--- src/rtl/cpu_pkg.sv ---
// cpu_pkg: shared types and default constants for the 16-bit pipelined core.
package cpu_pkg;

  localparam int ADDR_W = 16;

  typedef logic [ADDR_W-1:0] addr_t;

  typedef enum logic [2:0] {
    BOOT,
    RUN,
    FLUSH,
    HALT,
    EXC
  } pc_state_e;

  localparam addr_t DEF_RESET_VEC = 16'h0000;
  localparam addr_t DEF_EXC_VEC   = 16'h0002;
  localparam int    DEF_PC_INC    = 2;

  // Sequential fetch address; wraps modulo 2^16.
  function automatic addr_t pc_step(input addr_t pc, input addr_t inc);
    return pc + inc;
  endfunction

endpackage

--- src/rtl/pc_redirect_hold.sv ---
// pc_redirect_hold: holds a redirect target that arrived while instruction memory
// was not ready, until the sequencer applies it on the next ready cycle.
module pc_redirect_hold
  import cpu_pkg::*;
(
  input  logic              clk,
  input  logic              rst,
  input  logic              set,
  input  logic [ADDR_W-1:0] set_target,
  input  logic              clear,
  output logic              vld,
  output logic [ADDR_W-1:0] target
);

  always_ff @(posedge clk or negedge rst) begin
    if (!rst) begin
      vld    <= 1'b0;
      target <= '0;
    end else if (set) begin
      vld    <= 1'b1;
      target <= set_target;
    end else if (clear) begin
      vld    <= 1'b0;
    end
  end

endmodule

--- src/rtl/pc_sequencer.sv ---
// pc_sequencer: next-PC select, redirect flush strobes and halt control for the PC register.
// Exception support (EXC state, epc, EXC_VEC redirect) is built only with `define PC_SEQ_EXC_EN.
module pc_sequencer
  import cpu_pkg::*;
#(
  parameter addr_t RESET_VEC    = DEF_RESET_VEC,
  parameter int    PC_INC       = DEF_PC_INC,
  parameter int    FLUSH_CYCLES = 2,
  parameter addr_t EXC_VEC      = DEF_EXC_VEC
) (
  input  logic              clk,
  input  logic              rst,
  input  logic [ADDR_W-1:0] pc_cur,
  input  logic              imem_ready,
  input  logic              stall_req,
  input  logic              branch_req,
  input  logic [ADDR_W-1:0] branch_target,
  input  logic              halt_req,
  input  logic              resume,
  input  logic              exc_req,
  output logic [ADDR_W-1:0] pc_next,
  output logic              pc_write,
  output logic              if_id_flush,
  output logic              id_ex_flush,
  output logic              halted,
  output logic [ADDR_W-1:0] epc
);

  localparam addr_t     INC        = addr_t'(PC_INC);
  localparam logic [1:0] FLUSH_LOAD = 2'(FLUSH_CYCLES - 1);
  // With a single flush cycle there is nothing left to hold after the redirect itself.
  localparam pc_state_e REDIR_ST   = (FLUSH_CYCLES > 1) ? FLUSH : RUN;

  pc_state_e  state, state_nxt;
  logic [1:0] cnt, cnt_nxt;
  logic       halted_q;
  logic       exc;
  logic       pend_vld, pend_set, pend_clr;
  addr_t      pend_tgt, pend_tgt_in;
  addr_t      pc_next_c;
  logic       pc_write_c, epc_load;

  pc_redirect_hold u_hold (
    .clk       (clk),
    .rst       (rst),
    .set       (pend_set),
    .set_target(pend_tgt_in),
    .clear     (pend_clr),
    .vld       (pend_vld),
    .target    (pend_tgt)
  );

  always_comb begin
    pc_next_c   = pc_step(pc_cur, INC);
    pc_write_c  = 1'b0;
    if_id_flush = (state == FLUSH);
    id_ex_flush = 1'b0;
    state_nxt   = state;
    cnt_nxt     = cnt;
    pend_set    = 1'b0;
    pend_clr    = 1'b0;
    pend_tgt_in = branch_target;
    epc_load    = 1'b0;

    if (state == FLUSH) begin
      cnt_nxt = cnt - 2'd1;
      if (cnt <= 2'd1) state_nxt = RUN;
    end

    if (state == BOOT) begin
      pc_next_c  = RESET_VEC;
      pc_write_c = 1'b1;
      state_nxt  = RUN;
    end else if (imem_ready) begin
      if (exc) begin
        epc_load    = 1'b1;
        pc_next_c   = EXC_VEC;
        pc_write_c  = 1'b1;
        if_id_flush = 1'b1;
        id_ex_flush = 1'b1;
        pend_clr    = 1'b1;
        state_nxt   = REDIR_ST;
        cnt_nxt     = FLUSH_LOAD;
      end else if (pend_vld) begin
        // Flushes already went out when the redirect arrived.
        pc_next_c  = pend_tgt;
        pc_write_c = 1'b1;
        pend_clr   = 1'b1;
        state_nxt  = REDIR_ST;
        cnt_nxt    = FLUSH_LOAD;
      end else if (branch_req && state != HALT) begin
        pc_next_c   = branch_target;
        pc_write_c  = 1'b1;
        if_id_flush = 1'b1;
        id_ex_flush = 1'b1;
        state_nxt   = REDIR_ST;
        cnt_nxt     = FLUSH_LOAD;
      end else if (state == HALT) begin
        if (resume) begin
          pc_write_c = 1'b1;
          state_nxt  = RUN;
        end
      end else if (halt_req) begin
        state_nxt = HALT;
      end else if (stall_req) begin
        id_ex_flush = 1'b1;
      end else begin
        pc_write_c = 1'b1;
      end
    end else begin
      if (exc) begin
        epc_load    = 1'b1;
        pend_set    = 1'b1;
        pend_tgt_in = EXC_VEC;
        if_id_flush = 1'b1;
        id_ex_flush = 1'b1;
        state_nxt   = EXC;
      end else if (branch_req && !pend_vld && state != HALT && state != EXC) begin
        pend_set    = 1'b1;
        if_id_flush = 1'b1;
        id_ex_flush = 1'b1;
      end else if (state == HALT) begin
        if (resume) state_nxt = RUN;
      end else if (halt_req && state != EXC) begin
        state_nxt = HALT;
      end else if (stall_req && state != EXC) begin
        id_ex_flush = 1'b1;
      end
    end
  end

  assign pc_next  = pc_next_c;
  assign pc_write = pc_write_c & rst;
  assign halted   = halted_q;

  always_ff @(posedge clk or negedge rst) begin
    if (!rst) begin
      state    <= BOOT;
      cnt      <= '0;
      halted_q <= 1'b0;
    end else begin
      state    <= state_nxt;
      cnt      <= cnt_nxt;
      halted_q <= (state_nxt == HALT);
    end
  end

`ifdef PC_SEQ_EXC_EN
  addr_t epc_q;

  assign exc = exc_req;
  assign epc = epc_q;

  always_ff @(posedge clk or negedge rst) begin
    if (!rst)          epc_q <= '0;
    else if (epc_load) epc_q <= pc_cur;
  end
`else
  logic unused_exc;

  assign exc        = 1'b0;
  assign epc        = '0;
  assign unused_exc = ^{exc_req, EXC_VEC, epc_load};
`endif

endmodule
--- config.mk ---
export PLATFORM = asap7
export DESIGN_NAME = pc_sequencer
export DESIGN_NICKNAME = d
export VERILOG_FILES = /design/src/rtl/cpu_pkg.sv /design/src/rtl/pc_redirect_hold.sv /design/src/rtl/pc_sequencer.sv
export SDC_FILE = /design/constraint.sdc
export NUM_CORES = 1
export LEC_CHECK = 0
export BUFFER_PORTS_ARGS = -buffer_cell BUFx2_ASAP7_75t_R
export CORE_MARGIN = 1
export CORE_UTILIZATION = 47
export CORNER = TC
export CTS_CLUSTER_DIAMETER = 15
export DETAILED_ROUTE_END_ITERATION = 10
export GPL_ROUTABILITY_DRIVEN = 1
export PLACE_DENSITY = 0.76
export SYNTH_ARGS = -nofsm -noshare
export SYNTH_HDL_FRONTEND = slang
export SYNTH_SLANG_ARGS = --single-unit
--- constraint.sdc ---
# times in ps, capacitances in fF
create_clock -name clk -period 310 [get_ports clk]
set_input_delay 15.5 -clock clk [delete_from_list [all_inputs] [get_ports clk]]
set_output_delay 15.5 -clock clk [all_outputs]
set_load 1 [all_outputs]
==> results.md, run 1 <==
* CTS Buf Count at 3
* Crit path cell chain: INVx4 > OA31x2 > OAI21x1 > BUFx6f > AO222x2 > AND2x2 > BUFx3
* Worst min-delay path class: primary input to flop
* Vias in the first global route at 2292
* Die height at 9.79 um
* Synthesized instance count at 224
* Synth Warn # at 1
* Final design area excluding fillers at 37.3 sq um
* Largest family of logic cells by synthesized area: compound AO/OA/AOI/OAI gates
* Final setup viols at 15
* Top routing layer in use: M5
* Status: finished, violations left
* Rel. slew slack at 67.8%
* Largest area contributor in the netlist: DFFASRHQNx1
* Final estimated routing congestion in global placement at 0.547
* Type of element capturing the critical path: primary output
* Kind of critical path: flop to primary output
* Vias per inst at 6.35
* M4 WL at 80 um
* PortBufs at 58
* Final wirelength at 655 um
* Routed vias at 2458
* Htree depth at 1
* Post-synthesis adder-cell area fraction at 0%
* Total grt overflow at 0
* Top_reg_cell synth: DFFASRHQNx1
* FFs w/ async S/R, synth at 100%
* Rows at 28
* DR WL/cell at 1.69 um
* Bufs and invs on worst path at 3
* Critical Path RT at 295 ps
* Failing checks: negative setup slack
* Final Util at 63.8%
* Hpwl dp at 476 um
* CP delay by family, top: compound AO/OA/AOI/OAI gates
* Global-route wire length before repair at 1.02 mm
* Crit path max fanout at 7
* Fin cells at 387
* Die area at 95.7 sq um
* Post-route ant nets at 0
* Dpl ws at 26.5 ps
* Worst path arrival time at 304 ps
* Die Width at 9.79 um
* Worst skew pair latency at 50 ps
* Antenna diode count at 0
* Drt drc at 0
* DRT M2 WL at 218 um
* Static leakage at 0.0280 uW
* CTS root buf: BUFx2
* Synthesized area per cell at 0.127 sq um
* Initial core utilization at 48.8%
* Crit start category: flop
* Worst-margin pin slew at 103 ps
* Max-Cap Viols at 0
* Post-synthesis simple-gate area fraction at 22.8%
* GRT Util Overall at 8.18%
* Crit share post-route at 103%
* Pwr Density at 15000 nW/um^2
* Min Tclk post-route at 319 ps
* Hold Vio Cnt, Final at 0
* Netlist Area Pre-Place at 28.5 sq um
* Post-synth top cells: AND2x2, INVx1, DFFASRHQNx1
* Seq cells post-synth at 23
* Maximum vdd drop at 3.34 mV
* RSZ-0062 raised after global routing: true
* Synth-to-layout area growth at 30.8%
* Clk sinks at 23
* Area fraction in compound gates after synthesis at 25.5%
* Clk_skew at 6.13 ps
* CTS max path bufs at 2
* Placed insts at 354
* XOR/XNOR Fraction of Synth Area at 8.09%
* Drt pass-1 iters at 3
* 1st-iter DRT viols at 27
* Sequential area share after synthesis at 30.6%
* CTS tree: done
* Setup WS post-layout at -9.49 ps
* Ratio of cells with drive above 1 in the final layout at 54.4%
* Register clock-pin slew on the reported worst setup and hold paths at 42 ps
* Top-area cell type share of the netlist area at 30.6%
* Dpl cell area at 34.2 sq um
* I/O pin count at 76
* Area contributors post-synth: DFFASRHQNx1, AND2x2, BUFx2, AO222x2, AO21x1
* Total Neg Setup Slack at -79.8 ps
* Peak Freq at 3130 MHz
* Core area at 58.4 sq um
* Final Slew Violations at 0
* Yosys cell types at 37
* CP peak stage delay at 78 ps
* WL M3 at 313 um
* Count leader, synth: AND2x2
* Final #Nets at 372
* Largest net degree at the start of global routing at 24
* Crit-path slowest cell: DFFASRHQNx1
-- tightest hold or removal path, stage by stage --
cell and delay, ps:
BUFx2 13, BUFx2 36, AOI22x1 14
-- metal layers --
layer / vias up / track usage [%]
M7: - / 0
M6: 0 / 0
M5: 0 / 3.97
M4: 51 / 3.02
M3: 193 / 16.4
M2: 1280 / 16.7
M1: 934 / -
-- cell families after synthesis --
group	Yosys count
AND/OR/NAND/NOR	69
AO/OA/AOI/OAI	60
buffers and inverters	56
flip-flops	23
XOR/XNOR	14
other	2
-- registers in the layout, summed over array words and instances, names as in the netlist --
register / count
u_hold.vld: 1
cnt: 2
halted: 1
u_hold.target: 16
state: 3
-- repair_timing --
item,4_1_cts,5_1_grt
gates resized for setup,11,1
hold endpoints to repair,40,0
endpoints found under the setup margin,18,18
setup buffers,7,2
pin swaps,4,3
cloned,1,0
hold buffers,19,0
-- where the power goes --
part / internal [uW] / switching, uW / leakage (uW) / total, uW
clock: 23.5 / 27.4 / 0.000512 / 51.0
sequential: 136 / 18.2 / 0.00393 / 154
combinational: 196 / 157 / 0.0235 / 353
total: 355 / 203 / 0.0280 / 558
-- final timing paths --
check | from | to | slack [ps] | depth (start not counted)
min in group asynchronous | rst | u_hold.vld | 10 | 3
max in group asynchronous | rst | u_hold.target[1] | 271 | 3
worst min-delay path | imem_ready | u_hold.vld | 9 | 3
worst max register to register | state[1] | u_hold.target[10] | 20 | 6
worst min register to register | u_hold.target[5] | u_hold.target[5] | 68 | 2
worst max-delay path | state[2] | pc_next[8] | -9 | 7
-- stage by stage --
stage / hold slack [ps] / total power, uW
6_report: 8.81 / 558
5_1_grt: 7.84 / 577
4_1_cts: 6.40 / 553
3_5_place_dp: 35.7 / 474
3_3_place_gp: 34.8 / 471
2_1_floorplan: -5.66 / 407
-- final cells by class --
type,instances,area [sq um]
fill,330,21.1
multi-input combinational,144,16.2
sequential,23,8.72
timing repair buffer,92,7.26
tie,39,1.71
tap,56,1.63
inverter,29,1.33
clock buffer,4,0.423
-- placed cells by master, fill, tap and decap left out, types with 9 or more instances in the layout --
cell          n
BUFx3        20
BUFx2        71
AO21x1       14
DFFASRHQNx1  23
AND2x2       29
INVx1        27
AND3x1        9
AO32x1        9
TIELOx1      16
TIEHIx1      23
NAND2x1      11
Note: power is estimated with default switching activity, not from simulation.
==> run 2: changes to the inputs <==
--- a/config.mk
+++ b/config.mk
@@ -7,12 +7,13 @@
 export LEC_CHECK = 0
 export BUFFER_PORTS_ARGS = -buffer_cell BUFx2_ASAP7_75t_R
 export CORE_MARGIN = 1
-export CORE_UTILIZATION = 47
+export CORE_UTILIZATION = 45
 export CORNER = TC
 export CTS_CLUSTER_DIAMETER = 15
 export DETAILED_ROUTE_END_ITERATION = 10
 export GPL_ROUTABILITY_DRIVEN = 1
-export PLACE_DENSITY = 0.76
+export PLACE_DENSITY = 0.73
+export SKIP_CTS_REPAIR_TIMING = 1
 export SYNTH_ARGS = -nofsm -noshare
 export SYNTH_HDL_FRONTEND = slang
 export SYNTH_SLANG_ARGS = --single-unit
==> constraint.sdc (replaced) <==
# times in ps, capacitances in fF
create_clock -name clk -period 310 [get_ports clk]
set_input_delay 46.5 -clock clk [delete_from_list [all_inputs] [get_ports clk]]
set_output_delay 46.5 -clock clk [all_outputs]
set_load 1 [all_outputs]
==> results.md, run 2 (synthesized netlist as in run 1, its figures left out) <==
* Sequential power share at 26.5% (-1.1 points)
* Commonest non-fill, non-tap cell in the layout: BUFx2
* Die area at 99.1 sq um (+3.5%)
* Dpl cell area at 35.0 sq um (+2.3%)
* Die Width at 9.96 um (+1.7%)
* GRT Util Overall at 7.98% (-0.20 points)
* Crit share post-route at 114% (+11 points)
* Worst path arrival time at 308 ps (+4 ps)
* 1st-iter DRT viols at 29 (+7.4%)
* Htree depth at 1 (unchanged)
* Post-route ant nets at 0 (unchanged)
* Min Hold Slack at 11.2 ps (+2.36 ps)
* CTS Buf Count at 3 (unchanged)
* Worst skew pair latency at 50 ps (about the same)
* Clock power share at 9.1% (about the same)
* Total grt overflow at 0 (unchanged)
* Rows at 29 (+3.6%)
* Vias per inst at 6.36 (+0.15%)
* Clk sinks at 23 (unchanged)
* Core area at 61.7 sq um (+5.7%)
* Antenna diode count at 0 (unchanged)
* Hpwl dp at 517 um (+8.6%)
* Final wirelength at 670 um (+2.3%)
* RSZ-0062 raised after global routing: true
* Routed vias at 2398 (-2.4%)
* Largest register FFs at 16 (unchanged)
* Global-route wire length before repair at 1.04 mm (+1.6%)
* Commonest cells after routing, fill and taps aside: BUFx2, BUFx3, AND2x2
* Final design area excluding fillers at 36.9 sq um (-1.0%)
* Die height at 9.96 um (+1.7%)
* Total power at 576 uW (+3.2%)
* CTS max path bufs at 2 (unchanged)
* Failing checks: negative setup slack
* Maximum vdd drop at 3.91 mV (+17%)
* Top flop regs: u_hold.target x16, state x3, cnt x2
* Peak Freq at 2820 MHz (-10%)
* Initial core utilization at 46.1% (-2.7 points)
* Register clock-pin slew on the reported worst setup and hold paths at 45 ps (+2 ps)
* Drt drc at 0 (unchanged)
* PortBufs at 58 (unchanged)
* Min Tclk post-route at 355 ps (+35.4 ps)
* Final #Nets at 360 (-3.2%)
* Final Util at 59.7% (-4.1 points)
* Clk_skew at 5.37 ps (-0.761 ps)
* Final Slew Violations at 0 (unchanged)
* Final estimated routing congestion in global placement at 0.559 (+2.1%)
* Ratio of cells with drive above 1 in the final layout at 53.0% (-1.4 points)
* CTS root buf: BUFx2
* I/O pin count at 76 (unchanged)
* Drt pass-1 iters at 3 (unchanged)
* Type of element capturing the critical path: primary output
* Worst min-delay path class: primary input to asynchronous set/reset pin
* Net load switching power at 209 uW (+2.8%)
* Setup WS post-layout at -44.9 ps (-35.4 ps)
* Crit path max fanout at 8 (+1)
* Static leakage at 0.0285 uW (+1.7%)
* Max-Cap Viols at 0 (unchanged)
* Status: finished, violations left
* Crit start category: flop
* Final setup viols at 18 (+3)
* Internal at 367 uW (+3.3%)
* CTS tree: done
* DR WL/cell at 1.78 um (+5.0%)
* Switching Fraction at 36.3% (-0.11 points)
* Largest net degree at the start of global routing at 24 (unchanged)
* Rel. slew slack at 68.9% (+1.1 points)
* Worst-margin pin slew at 99.4 ps (-3.57 ps)
* Critical Path RT at 264 ps (-31 ps)
* Synth-to-layout area growth at 29.4%
* Vias in the first global route at 2357 (+2.8%)
* Total Neg Setup Slack at -675 ps (-595 ps)
* Kind of critical path: flop to primary output
* Gate power share at 64.4% (+1.1 points)
* Top reg by flops: u_hold.target
* Pwr Density at 15600 nW/um^2 (+4.2%)
* Hold Vio Cnt, Final at 0 (unchanged)
==> run 2: changes by cell type in the layout (fill, tap and decap cells not counted) <==
cell / previous run / this run
BUFx2: 71 / 43
NAND2x2: 0 / 1
BUFx6f: 3 / 5
AND2x4: 1 / 2
BUFx4f: 1 / 0
NAND2x1: 11 / 10
BUFx3: 20 / 35
AND2x2: 29 / 28
==> run 2: worst max-delay path: stages (launching register included) <==
cell and delay (ps):
DFFASRHQNx1 80, INVx4 16, OA31x2 35, OAI21x1 19
BUFx6f 27, AO222x2 44, AND2x4 21, BUFx6f 16
==> run 2: power groups by stage <==
stage                     clock network [uW]  registers (uW)  logic [uW]
after floorplan                            0             155         252
after global placement                     0             157         328
after detailed placement                   0             157         331
after CTS                               52.3             154         332
after global routing                    54.3             154         387
final                                   52.4             152         371
==> run 2: worst paths after layout <==
path / start / endpoint / slack [ps] / cells after the start
setup / recovery: state[2] / pc_next[1] / -45 / 7
hold / removal: rst / u_hold.target[2] / 11 / 2
setup reg to reg: state[1] / u_hold.target[1] / 15 / 6
hold reg to reg: u_hold.target[4] / u_hold.target[4] / 69 / 2
max in group asynchronous: rst / state[0] / 273 / 2
min in group clk: imem_ready / u_hold.vld / 14 / 2
==> run 2: metal layers <==
metal / GRT usage (%) / wire, um / vias to the layer above
M7: 0 / 0 / -
M1: - / - / 910
M5: 2.67 / 38 / 0
M4: 3.14 / 70 / 51
M3: 17.1 / 336 / 172
M6: 0 / 0 / 0
M2: 15.7 / 224 / 1265
==> run 2: through the flow <==
stage / std cells / worst slack (ps)
after floorplan: 261 / 31.2
after global placement: 363 / 9.61
after detailed placement: 363 / 5.14
after CTS: 367 / -55.9
after global routing: 377 / -53.0
final: 377 / -44.9
==> run 2: layout make-up <==
cell class	count	area [sq um]
clock buffers	4	0.423
tie cells	39	1.71
multi-input cells	144	16.3
flip-flops and latches	23	8.72
fillers	372	24.9
well taps	58	1.69
repair buffers	80	6.71
inverters	29	1.33
==> run 3: changes to the inputs <==
--- a/config.mk
+++ b/config.mk
@@ -6,13 +6,16 @@
 export NUM_CORES = 1
 export LEC_CHECK = 0
 export BUFFER_PORTS_ARGS = -buffer_cell BUFx2_ASAP7_75t_R
+export CELL_PAD_IN_SITES_DETAIL_PLACEMENT = 1
+export CELL_PAD_IN_SITES_GLOBAL_PLACEMENT = 1
 export CORE_MARGIN = 1
-export CORE_UTILIZATION = 45
+export CORE_UTILIZATION = 40
 export CORNER = TC
+export CTS_BUF_LIST = BUFx4_ASAP7_75t_R BUFx8_ASAP7_75t_R
 export CTS_CLUSTER_DIAMETER = 15
 export DETAILED_ROUTE_END_ITERATION = 10
 export GPL_ROUTABILITY_DRIVEN = 1
-export PLACE_DENSITY = 0.73
+export PLACE_DENSITY_LB_ADDON = 0.1
 export SKIP_CTS_REPAIR_TIMING = 1
 export SYNTH_ARGS = -nofsm -noshare
 export SYNTH_HDL_FRONTEND = slang
==> results.md, run 3 (synthesized netlist as in run 1, its figures left out) <==
* Final setup viols at 19 (+1)
* DR WL/cell at 1.98 um (+11%)
* Fin cells at 388 (+2.9%)
* Final estimated routing congestion in global placement at 0.553 (-1.1%)
* Top flop regs: u_hold.target x16, state x3, cnt x2
* M4 WL at 66 um (-5.7%)
* Total grt overflow at 0 (unchanged)
* Dpl cell area at 35.0 sq um (unchanged)
* Setup WS post-layout at -43.2 ps (+1.62 ps)
* Status: finished, violations left
* Synth-to-layout area growth at 32.4%
* Fill count at 539 (+45%)
* Gate power share at 66.1% (+1.7 points)
* Internal at 379 uW (+3.2%)
* Commonest non-fill, non-tap cell in the layout: BUFx3
* Vias per inst at 6.48 (+1.8%)
* Sequential Area at 8.72 sq um (unchanged)
* Placed insts at 365 (+0.55%)
* Type of element capturing the critical path: primary output
* Drt drc at 0 (unchanged)
* Die area at 109 sq um (+9.9%)
* Core area at 67.8 sq um (+9.8%)
* Die height at 10.4 um (+4.9%)
* Final Util at 55.7% (-4.1 points)
* PortBufs at 58 (unchanged)
* Switching Fraction at 36.3% (about the same)
* Ratio of cells with drive above 1 in the final layout at 54.3% (+1.3 points)
* Sequential power share at 25.8% (-0.7 points)
* Crit path max fanout at 6 (-2)
* Rel. slew slack at 71.4% (+2.4 points)
* Register clock-pin slew on the reported worst setup and hold paths at 28 ps (-17 ps)
* Final wirelength at 768 um (+15%)
* Routed vias at 2513 (+4.8%)
* Net load switching power at 216 uW (+3.2%)
* GRT Util Overall at 7.95% (-0.029 points)
* Final design area excluding fillers at 37.7 sq um (+2.3%)
* Max-Cap Viols at 0 (unchanged)
* Die Width at 10.4 um (+4.9%)
* Top reg by flops: u_hold.target
* Final Slew Violations at 0 (unchanged)
* Vias in the first global route at 2304 (-2.2%)
* Hold Vio Cnt, Final at 0 (unchanged)
* CTS max path bufs at 2 (unchanged)
* Htree depth at 1 (unchanged)
* Peak Freq at 2830 MHz (+0.46%)
* Failing checks: negative setup slack
* Largest net degree at the start of global routing at 24 (unchanged)
* Rows at 30 (+3.4%)
* Initial core utilization at 42.0% (-4.1 points)
* Kind of critical path: flop to primary output
* Maximum vdd drop at 4.23 mV (+8.0%)
* Drt pass-1 iters at 3 (unchanged)
* Worst path arrival time at 307 ps (-2 ps)
* Crit share post-route at 114% (-0.52 points)
* 1st-iter DRT viols at 75 (+160%)
* Clock power share at 8.1% (-1.0 points)
* Global-route wire length before repair at 1.11 mm (+7.1%)
* Worst-margin pin slew at 91.7 ps (-7.72 ps)
* RSZ-0062 raised after global routing: true
* Worst r2r src: state[1]
* CTS root buf: BUFx4
* Pwr Density at 15700 nW/um^2 (+0.83%)
* DRT M2 WL at 292 um (+30%)
* Final #Nets at 369 (+2.5%)
* Largest register FFs at 16 (unchanged)
* Worst min-delay path class: primary input to asynchronous set/reset pin
* Critical Path RT at 264 ps (about the same)
* Hpwl dp at 555 um (+7.3%)
* Min Hold Slack at 7.96 ps (-3.21 ps)
* Post-route ant nets at 0 (unchanged)
* WL M3 at 373 um (+11%)
* CTS Buf Count at 3 (unchanged)
* I/O pin count at 76 (unchanged)
* Commonest cells after routing, fill and taps aside: BUFx3, BUFx2, INVx1, AND2x2
* Clk sinks at 23 (unchanged)
* Clk_skew at 3.38 ps (-1.99 ps)
* Min Tclk post-route at 353 ps (-1.62 ps)
* Crit start category: flop
* Antenna diode count at 0 (unchanged)
* Worst skew pair latency at 55 ps (+4 ps)
* Static leakage at 0.0297 uW (+4.3%)
* Multi-input logic area at 16.5 sq um (+1.3%)
* Worst Setup SP: state[2]
* CTS tree: done
[run 3: critical path, cell delays in order, from the launching register on]
cell and delay (ps):
DFFASRHQNx1 76, INVx4 16, OA31x2 33, OAI21x1 16, BUFx3 29, AO222x2 43
AND2x2 21, BUFx3 17
[run 3: cell type report]
type	instances	share of cell area, %
Multi-Input combinational cell	145	43.7
Sequential cell	23	23.1
Timing Repair Buffer	88	19.5
Tap cell	60	4.64
Tie cell	39	4.52
Inverter	29	3.52
Clock buffer	3	0.811
Clock inverter	1	0.155
[run 3: layer usage]
| metal | track usage [%] | up-vias | part of all wire, % |
|---|---|---|---|
| M6 | 0 | 0 | 0 |
| M2 | 18.2 | 1369 | 38 |
| M5 | 2.92 | 0 | 4.6 |
| M7 | 0 | - | 0 |
| M4 | 2.14 | 41 | 8.6 |
| M1 | - | 930 | - |
| M3 | 15.5 | 173 | 49 |
[run 3: per-stage QoR]
stage                     total power (uW)  setup WS (ps)  TNS (ps)
after floorplan                        407           31.2         0
after global placement                 485           10.1         0
after detailed placement               487           8.22         0
after CTS                              534          -50.0      -829
after global routing                   617          -52.5      -792
final                                  594          -43.2      -619
[run 3: power by group through the flow]
stage                     Clock (uW)  Combinational (uW)  Sequential, uW
after floorplan                    0                 252             155
after global placement             0                 329             156
after detailed placement           0                 330             157
after CTS                       48.3                 331             155
after global routing            50.5                 411             156
final                           48.0                 393             153
[run 3: final timing paths]
kind / end / slack (ps) / cells after the start
max in group asynchronous: u_hold.target[14] / 274 / 2
min in group clk: u_hold.vld / 16 / 2
min reg2reg: u_hold.target[5] / 70 / 2
min: u_hold.target[3] / 8 / 2
max reg2reg: u_hold.target[14] / 8 / 6
max: pc_next[5] / -43 / 7
